### src/rtl/sc_io_input.sv
// Memory-mapped input responder: synchronises and debounces KEY/SW, latches
// sticky press/change events, serves register reads and raises a level irq.
module sc_io_input #(
  parameter logic [31:0] BASE_ADDR       = 32'hFFFF_FF40,
  parameter int unsigned DEBOUNCE_CYCLES = 50000
) (
  input  logic        clock,
  input  logic        resetn,
  input  logic [31:0] addr,
  input  logic [31:0] wdata,
  input  logic        we,
  output logic [31:0] rdata,
  output logic        hit,
  input  logic [3:0]  KEY,
  input  logic [9:0]  SW,
  output logic        irq
);

  localparam int unsigned NK = 4;
  localparam int unsigned NS = 10;
  localparam int unsigned NB = NK + NS;
  localparam int unsigned CW = $clog2(DEBOUNCE_CYCLES);
  localparam logic [CW-1:0] CNT_MAX = CW'(DEBOUNCE_CYCLES - 1);

  localparam logic [2:0] OFF_SW_STATE  = 3'd0;
  localparam logic [2:0] OFF_KEY_STATE = 3'd1;
  localparam logic [2:0] OFF_KEY_EDGE  = 3'd2;
  localparam logic [2:0] OFF_SW_CHG    = 3'd3;
  localparam logic [2:0] OFF_IRQ_EN    = 3'd4;
  localparam logic [2:0] OFF_STATUS    = 3'd5;

  logic [NK-1:0] key_s1_q, key_s2_q;
  logic [NS-1:0] sw_s1_q, sw_s2_q;
  logic [CW-1:0] cnt_q, cnt_d;
  logic [NB-1:0] hist0_q, hist1_q, hist2_q;
  logic [NB-1:0] hist0_d, hist1_d, hist2_d;
  logic [NB-1:0] deb_q, deb_d;
  logic [NK-1:0] key_edge_q, key_edge_d;
  logic [NS-1:0] sw_chg_q, sw_chg_d;
  logic [NB-1:0] irq_en_q, irq_en_d;
  logic [1:0]    tick_cnt_q, tick_cnt_d;
  logic          primed_q, primed_d;
  logic          irq_q, irq_d;

  logic [NB-1:0] in_sync_c;
  logic [NB-1:0] agree_c;
  logic [NK-1:0] key_set_c, key_clr_c;
  logic [NS-1:0] sw_set_c, sw_clr_c;
  logic [2:0]    off_c;
  logic          tick_c;
  logic          wr_en_c;
  logic          unused_c;

  // Decode: window hit, word offset and write strobe; key polarity fixed to pressed=1
  assign hit       = (addr[31:5] == BASE_ADDR[31:5]);
  assign off_c     = addr[4:2];
  assign wr_en_c   = we & hit;
  assign tick_c    = (cnt_q == CNT_MAX);
  assign in_sync_c = {sw_s2_q, ~key_s2_q};
  assign unused_c  = ^{addr[1:0], wdata[31:NB]};
  assign irq       = irq_q;

  // Next-state: prescaler, debounce history, event flags, enables and irq
  always_comb begin
    cnt_d      = tick_c ? '0 : cnt_q + CW'(1);
    hist0_d    = hist0_q;
    hist1_d    = hist1_q;
    hist2_d    = hist2_q;
    deb_d      = deb_q;
    tick_cnt_d = tick_cnt_q;
    primed_d   = primed_q;
    agree_c    = '0;

    if (tick_c) begin
      hist0_d = in_sync_c;
      hist1_d = hist0_q;
      hist2_d = hist1_q;
      // Debounced value moves on the tick that completes three agreeing samples
      agree_c = ~(hist0_d ^ hist1_d) & ~(hist1_d ^ hist2_d);
      deb_d   = (agree_c & hist0_d) | (~agree_c & deb_q);
      if (!primed_q) begin
        tick_cnt_d = tick_cnt_q + 2'd1;
        if (tick_cnt_q == 2'd2) primed_d = 1'b1;
      end
    end

    key_set_c = primed_q ? (deb_d[NK-1:0] & ~deb_q[NK-1:0]) : '0;
    sw_set_c  = primed_q ? (deb_d[NB-1:NK] ^ deb_q[NB-1:NK]) : '0;
    key_clr_c = (wr_en_c && off_c == OFF_KEY_EDGE) ? wdata[NK-1:0] : '0;
    sw_clr_c  = (wr_en_c && off_c == OFF_SW_CHG) ? wdata[NS-1:0] : '0;

    // A set in the same cycle as a clear keeps the flag
    key_edge_d = (key_edge_q & ~key_clr_c) | key_set_c;
    sw_chg_d   = (sw_chg_q & ~sw_clr_c) | sw_set_c;
    irq_en_d   = (wr_en_c && off_c == OFF_IRQ_EN) ? wdata[NB-1:0] : irq_en_q;
    irq_d      = |({sw_chg_q, key_edge_q} & irq_en_q);
  end

  // State registers with asynchronous clear
  always_ff @(posedge clock or negedge resetn) begin
    if (!resetn) begin
      key_s1_q   <= '0;
      key_s2_q   <= '0;
      sw_s1_q    <= '0;
      sw_s2_q    <= '0;
      cnt_q      <= '0;
      hist0_q    <= '0;
      hist1_q    <= '0;
      hist2_q    <= '0;
      deb_q      <= '0;
      key_edge_q <= '0;
      sw_chg_q   <= '0;
      irq_en_q   <= '0;
      tick_cnt_q <= '0;
      primed_q   <= 1'b0;
      irq_q      <= 1'b0;
    end else begin
      key_s1_q   <= KEY;
      key_s2_q   <= key_s1_q;
      sw_s1_q    <= SW;
      sw_s2_q    <= sw_s1_q;
      cnt_q      <= cnt_d;
      hist0_q    <= hist0_d;
      hist1_q    <= hist1_d;
      hist2_q    <= hist2_d;
      deb_q      <= deb_d;
      key_edge_q <= key_edge_d;
      sw_chg_q   <= sw_chg_d;
      irq_en_q   <= irq_en_d;
      tick_cnt_q <= tick_cnt_d;
      primed_q   <= primed_d;
      irq_q      <= irq_d;
    end
  end

  // Side-effect-free read mux; zero outside the window
  always_comb begin
    rdata = '0;
    if (hit) begin
      case (off_c)
        OFF_SW_STATE:  rdata = {22'b0, deb_q[NB-1:NK]};
        OFF_KEY_STATE: rdata = {28'b0, deb_q[NK-1:0]};
        OFF_KEY_EDGE:  rdata = {28'b0, key_edge_q};
        OFF_SW_CHG:    rdata = {22'b0, sw_chg_q};
        OFF_IRQ_EN:    rdata = {18'b0, irq_en_q};
        OFF_STATUS:    rdata = {30'b0, primed_q, irq_q};
        default:       rdata = '0;
      endcase
    end
  end

endmodule

### config.mk
export PLATFORM = asap7
export DESIGN_NAME = sc_io_input
export DESIGN_NICKNAME = d
export VERILOG_FILES = /design/src/rtl/sc_io_input.sv
export SDC_FILE = /design/constraint.sdc
export NUM_CORES = 1
export LEC_CHECK = 0
export BUFFER_PORTS_ARGS = -buffer_cell BUFx2_ASAP7_75t_R
export CORE_MARGIN = 1
export CORE_UTILIZATION = 37
export CORNER = TC
export DETAILED_ROUTE_END_ITERATION = 6
export SETUP_SLACK_MARGIN = 10.0
export SLEW_MARGIN = 0
export SYNTH_ARGS = -nofsm -noshare
export SYNTH_HDL_FRONTEND = slang
export SYNTH_SLANG_ARGS = --single-unit
### constraint.sdc
# times in ps, capacitances in fF
create_clock -name clock -period 340 [get_ports clock]
set_input_delay 34 -clock clock [delete_from_list [all_inputs] [get_ports clock]]
set_output_delay 34 -clock clock [all_outputs]
set_load 2 [all_outputs]
; After elaboration in Yosys (flattened, before gate mapping)
; Index checks and enable logic that the tools add are counted.
[totals]
regBits = 118
latchBits = 0
ramBits = 0
rom_bits = 0
out_inout_bits = 34
elab_cells = 62
mem_count = 0
[classes]
add_sub_neg = 2
n_mul = 0
div_mod_pow = 0
order_cmp = 0
n_eq_ne = 8
n_shift = 0
n_mux = 10
bitwise_logic = 22
n_reduce_logical = 6
[op_table]
columns = cell, count
row1 = $pmux 14 s6, 1
row2 = $and 14x14->14, 4
row3 = $not 14->14, 3
row4 = $mux 14, 2
row5 = $xor 14x14->14, 2
row6 = $eq 27x27->1 const B, 1
row7 = $mux 10, 2
row8 = $add 16x1->16 const B, 1
row9 = $eq 16x16->1 const B, 1
row10 = $mux 16, 1
row11 = $or 14x14->14, 1
row12 = $reduce_or 14->1, 1
row13 = $not 4->4, 3
row14 = $and 10x10->10, 1
row15 = $not 10->10, 1
row16 = $or 10x10->10, 1
row17 = $xor 10x10->10, 1
row18 = $and 4x4->4, 2
row19 = $mux 4, 2
row20 = $eq 3x2->1 const B, 2
row21 = $eq 3x3->1 const B, 2
row22 = $or 4x4->4, 1
row23 = $eq 3x1->1 const B, 1
row24 = $logic_and 1x1->1, 3
row25 = other kinds (7), 8

; Logic depth before layout (Yosys ltp)
; Gate-level depths: netlist (run 1).
[depth]
word_depth = 11
mapped_depth = 7
mapped_depth_nobuf = 5

; Worst setup path before layout (run 1)
; No wires, ideal clock.
[synth_timing]
path_type = register to register
from = register cnt_q[0]
to = register hist0_q[10]
setup_ps = 25.8
arrival_ps = 271.0
slack_ps = 43.2
path_stages_with_launch = 8
path_buffers = 3
cell_sequence = DFFASRHQNx1 -> OR4x1 -> BUFx6f -> OR4x1 -> BUFx2 -> BUFx2 -> AND2x2 -> AOI21x1
[synth_between]
elab_chain_cells = 1
[synth_rtl]
columns = item, line
row1 = from (decl), 34  ; logic [CW-1:0] cnt_q, cnt_d;
row2 = from (signal assigned), 122  ; cnt_q <= cnt_d;
row3 = $eq 16x16->1, 58  ; assign tick_c = (cnt_q == CNT_MAX);
row4 = to (signal assigned), 123  ; hist0_q <= hist0_d;
row5 = to (decl), 35  ; logic [NB-1:0] hist0_q, hist1_q, hist2_q;
; Every way passes these cells.
; A chain may end at the register's enable or synchronous reset.

; Final worst setup path (run 1)
[layout_timing]
from = register deb_q[2]
to = output port rdata[2]
[layout_between]
elab_chain_cells = 2
[layout_rtl]
columns = item, line
row1 = from (decl), 37  ; logic [NB-1:0] deb_q, deb_d;
row2 = from (signal assigned), 110  ; deb_q <= '0;
row3 = from (signal assigned), 126  ; deb_q <= deb_d;
row4 = $pmux 14 s6, 140  ; case (off_c)
row5 = $mux 14, 139  ; if (hit) begin
row6 = to (decl), 12  ; output logic [31:0] rdata,
; Every way passes these cells.

==> results of run 1 <==
-- report_power, final --
part	switching, mW	internal [mW]	total [mW]	leakage, nW
combinational	0.0374	0.0280	0.0654	60.3
sequential	0.00358	0.269	0.273	18.8
clock	0.168	0.265	0.433	6.92
-- timing repair --
action                                 4_1_cts  5_1_grt
endpoints found under the hold margin       74        3
gates resized for setup                      0        0
hold buffers                                81        3
setup endpoints to repair                    0        1
setup buffers                                0        1
-- state kept, by name (all words and copies together), names as in the netlist --
| register | flops |
|---|---|
| cnt_q | 16 |
| deb_q | 14 |
| hist0_q | 14 |
| hist1_q | 14 |
| irq_en_q | 14 |
| sw_chg_q | 10 |
| sw_s1_q | 10 |
| sw_s2_q | 10 |
| key_edge_q | 4 |
| key_s1_q | 4 |
| key_s2_q | 4 |
| tick_cnt_q | 2 |
| irq | 1 |
| primed_q | 1 |
-- worst register-to-register path: stages, from the launching register on --
cell and delay [ps]:
DFFASRHQNx1 71, OR4x1 70, OR5x1 55, BUFx3 32, OR4x1 50, NAND2x1 14
-- layout make-up --
type	count	area, µm²
Sequential cell	118	44.7
Fill cell	1212	120
Tie cell	136	5.95
Inverter	72	3.15
Clock buffer	24	4.34
Tap cell	112	3.27
Multi-Input combinational cell	354	35.6
Timing Repair Buffer	174	13.1
Clock inverter	6	0.510
-- layout by cell type (no fill, tap or decap), drive strengths merged --
cell type  netlist  routed
OAI22           23      23
OR4             12      12
INV             72      78
AO21            35      35
AND3            26      26
XNOR2            4       4
OA211            7       7
AND5             6       6
BUF             39     198
AND2            36      36
XOR2             5       5
OAI21            3       3
NOR3             2       2
OR5              2       2
OR3             24      24
OA21            43      43
AND4            22      22
DFFASRHQN      118     118
TIELO            1      18
NAND3            1       1
OR2             33      33
NAND2           32      32
NOR2            13      13
TIEHI            1     118
AOI21           25      25
-- through the flow --
| stage | hold WS [ps] | instance area [µm²] | power (mW) | util (%) | setup slack (ps) |
|---|---|---|---|---|---|
| 2_1_floorplan | 12.8 | 92.3 | 0.307 | - | 43.2 |
| 3_3_place_gp | 39.4 | 99.6 | 0.327 | 43.2 | 35.5 |
| 3_5_place_dp | 39.5 | 99.6 | 0.328 | 43.2 | 34.3 |
| 4_1_cts | 0.501 | 110 | 0.777 | 47.9 | 15.5 |
| 5_1_grt | 0.0249 | 111 | 0.797 | 48.1 | 11.6 |
| 6_report | 4.13 | 111 | 0.772 | 48.1 | 22.1 |
-- final timing paths --
check | to | slack, ps | cells past startpoint
max | rdata[2] | 22 | 6
min | sw_s1_q[2]$_DFF_PN0_ | 4 | 4
max reg2reg | key_edge_q[3]$_DFF_PN0_ | 28 | 5
min reg2reg | sw_s2_q[2]$_DFF_PN0_ | 42 | 1
max in group asynchronous | deb_q[8]$_DFF_PN0_ | 259 | 4
min in group asynchronous | deb_q[5]$_DFF_PN0_ | 6 | 4
-- kinds of logic after synthesis --
| logic type | count (synthesis) |
|---|---|
| compound gates | 136 |
| xor+xnor | 9 |
| buf+inv | 111 |
| flops | 118 |
| other cells | 2 |
| simple gates | 209 |
-- per-layer routing --
layer	GRT usage (%)	part of all wire, %	up-vias
M1	-	-	2402
M2	18.2	42	3454
M3	14.1	48	331
M4	1.54	8.1	43
M5	2.22	2.6	0
M6	0	0	0
M7	0	0	-
==> impl_metrics.toml, run 1 <==
[status]
status = "finished clean"

[clocking]
cts-root-buf = "BUFx4"
clk_pin_slew_ps = 14
insertion_delay_ps = 82
cts_tree = "done"
ctsHtreeMaxLevel = 4
cts_sinks = 118
cts_made_buffers = 17
clk_path_buf_depth = 2

[floorplan]
die_area_um2 = 299
core_um2 = 230
die_x_um = 17.3
std_cell_rows = 56
die_y_um = 17.3
ios = 115
start_util_pct = 37.6

[sta]
slew_violations = 0
min_period_over_period_pct = 93.5
hold_violations = 0
slew_headroom_pct = 47.3
setup_viol = 0
worst_pin_slew_ps = 169
finalCriticalPeriod_ps = 318
clock-skew-final_ps = 5.82
fmax_ghz = 3.15
fin_tns_setup_ps = 0
rsz0062_at_grt = "no"

[placed_design]
port_buffers = 76
dp_cells = 881
routabilityCongestion = 0.572
hpwl_mm = 1.23

[layout]
nets = 954
final_layout_size_suffix_gt1_share_pct = 37.6
area_growth_pct = 28.0
fin_cells = 996
diodes = 0

[routing]
postRouteAntennaNets = 0
wl_m3_um = 835
routed_wl_mm = 1.76
routedLengthm2_um = 730
drt-initial-drc-count = 140
wl_per_cell_um = 1.76
via_per_inst = 6.26
wl_m4_um = 143
drt_first_pass_iters = 4
drc = 0
vias = 6230

[synth]
synthTopCellsByArea = "DFFASRHQNx1, OA21x2, OAI22x1"
synthAdderAreaFrac_pct = 0
synth_compound_area_share_pct = 17.2
avgSynthCellArea_um2 = 0.148
synthFlopType = "DFFASRHQNx1"
yosysMostFrequentCell = "DFFASRHQNx1"
syn_inst = 585
synth_comb_area_leader = "simple AND/OR/NAND/NOR gates"
yosys_warnings = 1
synth_area_um2 = 86.5
synth_cell_types = 27
ys_seq_elements = 118
yosys.area.top_type_share_pct = 51.7
yosysSeqAreaShare_pct = 51.7
synth-async-reset-ratio_pct = 100
synth_top_area_cell = "DFFASRHQNx1"
synth_xor_area_share_pct = 1.67
ys_top_cells_by_count = "DFFASRHQNx1, INVx1, OA21x2"
yosys.area_share.simple_pct = 22.2

[setup_path]
cp_data_arrival_time_ps = 284
critPathTopFamily = "compound AO/OA/AOI/OAI gates"
worstSetupStartpointType = "flip-flop"
worstSetupEndpointType = "output pin"
crit_path_max_fanout = 3
critPathKind = "flip-flop to output pin"
startpoint = "deb_q[2]$_DFF_PN0_"
reg2reg_from = "cnt_q[2]$_DFF_PN0_"
cp.required_ps = 306
max_stage_delay_ps = 66
path_cells = "INVx1 -> OA211x2 -> AO21x1 -> AO21x1 -> AND2x2 -> BUFx2"
critPathBufInv = 2
slowest_stage = "DFFASRHQNx1"
crit_top_cell = "AO21x1"

[power_and_ir_drop]
peakVddDrop_v = 0.00337
powerDensity_nw_per_um2 = 6970
power.leakage_nw = 86.0

[grt]
grt_pass1_vias = 5797
grt-ovfl-total = 0
grtUsageTotal_pct = 7.32
grt_pass1_wl_mm = 2.86
grt_max_degree = 38

[min_path]
hold_class = "primary input to flip-flop"
min_from = "SW[2]"

[run]
maxCapViolCount = 0
(Power assumes the default switching activity.)
==> inputs of run 2 (changes only) <==
==> constraint.sdc (replaced) <==
# times in ps, capacitances in fF
create_clock -name clock -period 290 [get_ports clock]
set_input_delay 29 -clock clock [delete_from_list [all_inputs] [get_ports clock]]
set_output_delay 29 -clock clock [all_outputs]
set_load 2 [all_outputs]
==> run 2 against run 1 <==
Compared with the run above: the flow now finishes with violations (setup timing); total power is 20% higher; sequential power is 17% higher; combinational power is 22% higher; via count is 5.0% higher; sequential cell count stayed put; utilization is 3.1 points higher; register-to-register slack worse by 22 ps.
==> impl_metrics.toml, run 2 (synthesis gave the netlist of run 1 again) <==
[status]
status = "finished, violations left"
violations = "setup timing"

[setup_path]
path_cells = "NAND2x1 -> OA211x2 -> AO21x1 -> AO21x1 -> AND2x2 -> BUFx6f"
cp.required_ps = 261
critPathBufInv = 1
max_stage_delay_ps = 62
critPathTopFamily = "compound AO/OA/AOI/OAI gates"
worstSetupStartpointType = "flip-flop"
cp.depth = 6
critPathKind = "flip-flop to output pin"
cp_data_arrival_time_ps = 272
crit_path_max_fanout = 2
worstSetupEndpointType = "output pin"
crit_top_cell = "AO21x1"
reg2regPathDepth = 6
slowest_stage = "DFFASRHQNx1"

[placed_design]
hpwl_mm = 1.26
post-place-ws_ps = -4.07
routabilityCongestion = 0.569
port_buffers = 76

[sta]
hold_violations = 0
slew_headroom_pct = 13.3
worst_pin_slew_ps = 278
fin_tns_setup_ps = -30.6
rsz0062_at_grt = "yes"
setup_viol = 4
slew_violations = 0
finalCriticalPeriod_ps = 301
min_period_over_period_pct = 104
fmax_ghz = 3.32
clock-skew-final_ps = 5.63
setup_ws_ps = -11.4

[layout]
area_growth_pct = 36.3
final_layout_size_suffix_gt1_share_pct = 43.1
layout_common_cells = "BUFx2, DFFASRHQNx1, TIEHIx1"
largest_reg_flops = 16
fillers = 1170
diodes = 0
layout_commonest_cell = "BUFx2"
largest_register = "cnt_q"
nets = 1022

[run]
maxCapViolCount = 0

[power_and_ir_drop]
powerDensity_nw_per_um2 = 7890
peakVddDrop_v = 0.00420
power.leakage_nw = 102

[min_path]
hold_class = "primary input to flip-flop"
hold_depth = 5

[grt]
use_m2_pct = 17.9
top_usage_layer = "M2"
grt_max_degree = 118
grt_pass1_wl_mm = 2.96
globalRoutem4Util_pct = 2.54
grt-ovfl-total = 0
gr-usage-m3_pct = 14.9
grt_pass1_vias = 6105
grtUsageTotal_pct = 7.58

[clocking]
clk_pin_slew_ps = 15
cts_sinks = 118
insertion_delay_ps = 84
cts-root-buf = "BUFx4"
cts_made_buffers = 17
cts_tree = "done"
ctsHtreeMaxLevel = 4
clk_path_buf_depth = 2

[routing]
routedLengthm2_um = 762
vias = 6542
via_per_inst = 6.14
drt_first_pass_iters = 4
routed_wl_mm = 1.89
wl_m3_um = 925
postRouteAntennaNets = 0
wl_m4_um = 160
wl_per_cell_um = 1.78
drt-initial-drc-count = 167
drc = 0

[floorplan]
die_area_um2 = 299
start_util_pct = 37.6
core_um2 = 230
die_x_um = 17.3
std_cell_rows = 56
ios = 115
die_y_um = 17.3
[run 2: cell count changes in the layout (fill, tap and decap cells not counted), sizes merged]
| cell | change |
|---|---|
| BUF | +66 |
| INV | +3 |
[run 2: path summary, 6_finish.rpt]
path	from	end	slack [ps]
max	sw_chg_q[2]$_DFF_PN0_	rdata[2]	-11
min	wdata[9]	sw_chg_q[9]$_DFF_PN0_	6
max reg2reg	cnt_q[9]$_DFF_PN0_	sw_chg_q[5]$_DFF_PN0_	6
min reg2reg	sw_s1_q[5]$_DFF_PN0_	sw_s2_q[5]$_DFF_PN0_	43
max in group asynchronous	resetn	deb_q[10]$_DFF_PN0_	150
min in group asynchronous	resetn	sw_s1_q[9]$_DFF_PN0_	12
[run 2: area by class of cell]
| class | count | area, µm² | area share (%) |
|---|---|---|---|
| Timing Repair Buffer | 242 | 19.7 | 16.7 |
| Sequential cell | 118 | 44.7 | 38.0 |
| Multi-Input combinational cell | 354 | 35.9 | 30.5 |
| Tap cell | 112 | 3.27 | 2.77 |
| Tie cell | 136 | 5.95 | 5.05 |
| Clock inverter | 9 | 0.802 | 0.680 |
| Clock buffer | 22 | 4.30 | 3.65 |
| Inverter | 72 | 3.21 | 2.72 |
[run 2: per-stage QoR]
step / instances / hold WS (ps) / instance area [µm²] / util [%] / total power [mW]
final: 1065 / 5.66 / 118 / 51.2 / 0.929
after global routing: 1065 / 0.263 / 118 / 51.2 / 0.958
after global placement: 900 / 20.7 / 102 / 44.1 / 0.383
after floorplan: 719 / 7.84 / 92.6 / - / 0.359
after detailed placement: 900 / 20.6 / 102 / 44.1 / 0.384
after CTS: 1043 / 0.615 / 116 / 50.2 / 0.934
[run 2: what timing repair did]
item / in CTS / in global routing
endpoints found under the setup margin: 25 / 50
endpoints found under the hold margin: 156 / 8
hold buffers: 89 / 8
setup buffers: 21 / 10
gates resized for setup: 16 / 15
pin swaps: 10 / 21
gates cloned: 2 / 4
[run 2: where the power goes]
part           total [mW]  switching (mW)  internal (mW)
combinational      0.0800          0.0450         0.0349
clock               0.529           0.210          0.319
sequential          0.320         0.00429          0.316
[run 2: worst min-delay path, cell delays in order]
cell and delay [ps]:
BUFx2 14, BUFx2 16, BUFx2 18, AO21x1 19, NAND2x1 9
[run 2: metal layers]
| metal | part of all wire [%] | vias to the layer above |
|---|---|---|
| M2 | 40 | 3639 |
| M3 | 49 | 324 |
| M7 | 0 | - |
| M5 | 2.2 | 0 |
| M4 | 8.5 | 41 |
| M6 | 0 | 0 |
| M1 | - | 2538 |
==> inputs of run 3 (changes only) <==
--- a/config.mk
+++ b/config.mk
@@ -6,12 +6,13 @@
 export NUM_CORES = 1
 export LEC_CHECK = 0
 export BUFFER_PORTS_ARGS = -buffer_cell BUFx2_ASAP7_75t_R
-export CORE_MARGIN = 1
+export CORE_MARGIN = 1.2
 export CORE_UTILIZATION = 37
 export CORNER = TC
 export DETAILED_ROUTE_END_ITERATION = 6
+export MAX_ROUTING_LAYER = M5
 export SETUP_SLACK_MARGIN = 10.0
-export SLEW_MARGIN = 0
+export SLEW_MARGIN = 10
 export SYNTH_ARGS = -nofsm -noshare
 export SYNTH_HDL_FRONTEND = slang
 export SYNTH_SLANG_ARGS = --single-unit
==> run 3 against run 2 <==
Compared with the run above: the flow still finishes with violations (setup timing); global-route usage up 2.1 points; first-iteration DRC count down 5.4%; clock skew up 1.7 ps; critical endpoint is now rdata[1].
==> impl_metrics.toml, run 3 (synthesis gave the netlist of run 1 again) <==
[sta]
setup_ws_ps = -11.3
slew_violations = 0
setup_viol = 28
holdWs_ps = 3.98
worst_pin_slew_ps = 200
clock-skew-final_ps = 7.35
fmax_ghz = 3.32
finalCriticalPeriod_ps = 301
min_period_over_period_pct = 104
rsz0062_at_grt = "yes"
hold_violations = 0
slew_headroom_pct = 37.6
fin_tns_setup_ps = -143

[setup_path]
startpoint = "primed_q$_DFFE_PN0P_"
cp.required_ps = 261
reg2regPathDepth = 7
crit_path_max_fanout = 2
worstSetupStartpointType = "flip-flop"
cp_data_arrival_time_ps = 272
reg2reg_from = "cnt_q[4]$_DFF_PN0_"
critPathKind = "flip-flop to output pin"
worstSetupEndpointType = "output pin"
endpoint = "rdata[1]"
worst_r2r_endpoint = "hist0_q[13]$_DFFE_PN0P_"
reg2reg_slack_ps = -9

[grt]
grt-ovfl-total = 0
grt_max_degree = 45
grt_pass1_wl_mm = 3.06
grt_pass1_vias = 6141
grtUsageTotal_pct = 9.66

[clocking]
ctsHtreeMaxLevel = 4
cts_made_buffers = 17
clk_pin_slew_ps = 14
cts-root-buf = "BUFx4"
insertion_delay_ps = 85
cts_tree = "done"
clk_path_buf_depth = 2
cts_sinks = 118

[routing]
drt-initial-drc-count = 158
routedLengthm2_um = 792
wl_m4_um = 148
wl_per_cell_um = 1.83
vias = 6632
drc = 0
via_per_inst = 6.21
drt_first_pass_iters = 5
postRouteAntennaNets = 0
wl_m3_um = 966
top_layer_used = "M5"
routed_wl_mm = 1.95

[power_and_ir_drop]
p_sw_mw = 0.245
share_comb_of_total_power_pct = 8.3
netSwitchingFraction_pct = 25.9
peakVddDrop_v = 0.00318
clock_power_share_pct = 57.7
power.leakage_nw = 108
seq_power_share_pct = 33.9
p_int_mw = 0.698
power_mw = 0.943
powerDensity_nw_per_um2 = 7880

[placed_design]
port_buffers = 76
placed_area_um2 = 102
routabilityCongestion = 0.631
post-place-ws_ps = -3.80
hpwl_mm = 1.31

[layout]
area_growth_pct = 38.4
layout_commonest_cell = "BUFx2"
postLayoutCellArea_um2 = 120
diodes = 0
largest_register = "cnt_q"
nets = 1025
largest_reg_flops = 16
layout_common_cells = "BUFx2, DFFASRHQNx1, TIEHIx1"
final_layout_size_suffix_gt1_share_pct = 43.4

[status]
violations = "setup timing"
status = "finished, violations left"

[floorplan]
die_y_um = 17.7
std_cell_rows = 56
ios = 115
start_util_pct = 37.6
core_um2 = 230
die_x_um = 17.7
die_area_um2 = 313

[run]
maxCapViolCount = 0

[min_path]
hold_class = "primary input to flip-flop"
==> run 3: cell types whose count changed in the layout (fill, tap and decap cells not counted), sizes merged <==
cell,previous run,this run
INV,81,77
BUF,264,271
==> run 3: metal layers <==
| layer | GRT usage, % | vias up |
|---|---|---|
| M2 | 17.7 | 3687 |
| M3 | 14.6 | 348 |
| M6 | - | 0 |
| M7 | - | - |
| M1 | - | 2545 |
| M4 | 1.85 | 52 |
| M5 | 2.21 | 0 |
==> run 3: per-stage QoR <==
stage / utilization, % / std cells
3_3_place_gp: 44.2 / 905
4_1_cts: 50.2 / 1045
3_5_place_dp: 44.2 / 905
6_report: 52.0 / 1068
2_1_floorplan: - / 719
5_1_grt: 52.0 / 1068
==> run 3: what timing repair did <==
| action | 4_1_cts | 5_1_grt |
|---|---|---|
| cloned | 1 | 6 |
| setup endpoints to repair | 33 | 71 |
| setup buffers | 21 | 14 |
| endpoints found under the hold margin | 77 | 4 |
| hold buffers | 87 | 4 |
| gates resized for setup | 12 | 49 |
| pin swaps | 9 | 25 |
==> run 3: worst min path at each step <==
stage,from,end,slack (ps),depth (start not counted)
after floorplan,resetn,cnt_q[0]$_DFF_PN0_,8,0
after CTS,wdata[10],irq_en_q[10]$_DFFE_PN0P_,0.9,4
after global routing,wdata[7],irq_en_q[7]$_DFFE_PN0P_,0.3,4
after detailed placement,SW[7],sw_s1_q[7]$_DFF_PN0_,35,1
final,wdata[6],irq_en_q[6]$_DFFE_PN0P_,4,4
after global placement,SW[7],sw_s1_q[7]$_DFF_PN0_,34,1
==> run 3: final cells by class <==
class                   instances  area, µm²
flip-flops and latches        118       44.7
clock buffers                  26       4.90
multi-input cells             354       37.1
tie cells                     136       5.95
fillers                      1237        111
repair buffers                245       20.2
well taps                     112       3.27
inverters                      72       3.19
clock inverters                 5      0.408
==> run 3: worst max-delay path: stages, from the launching register on <==
cell and delay, ps:
DFFASRHQNx1 62, BUFx3 25, OR3x1 27, AO21x1 24
NAND2x1 11, OA21x2 23, BUFx6f 17
==> run 3: power by group through the flow <==
stage	clock network, mW	logic [mW]	registers [mW]
final	0.544	0.0787	0.320
after global routing	0.571	0.0837	0.320
after CTS	0.552	0.0770	0.320
after detailed placement	0	0.0574	0.327
after global placement	0	0.0570	0.327
after floorplan	0	0.0331	0.326
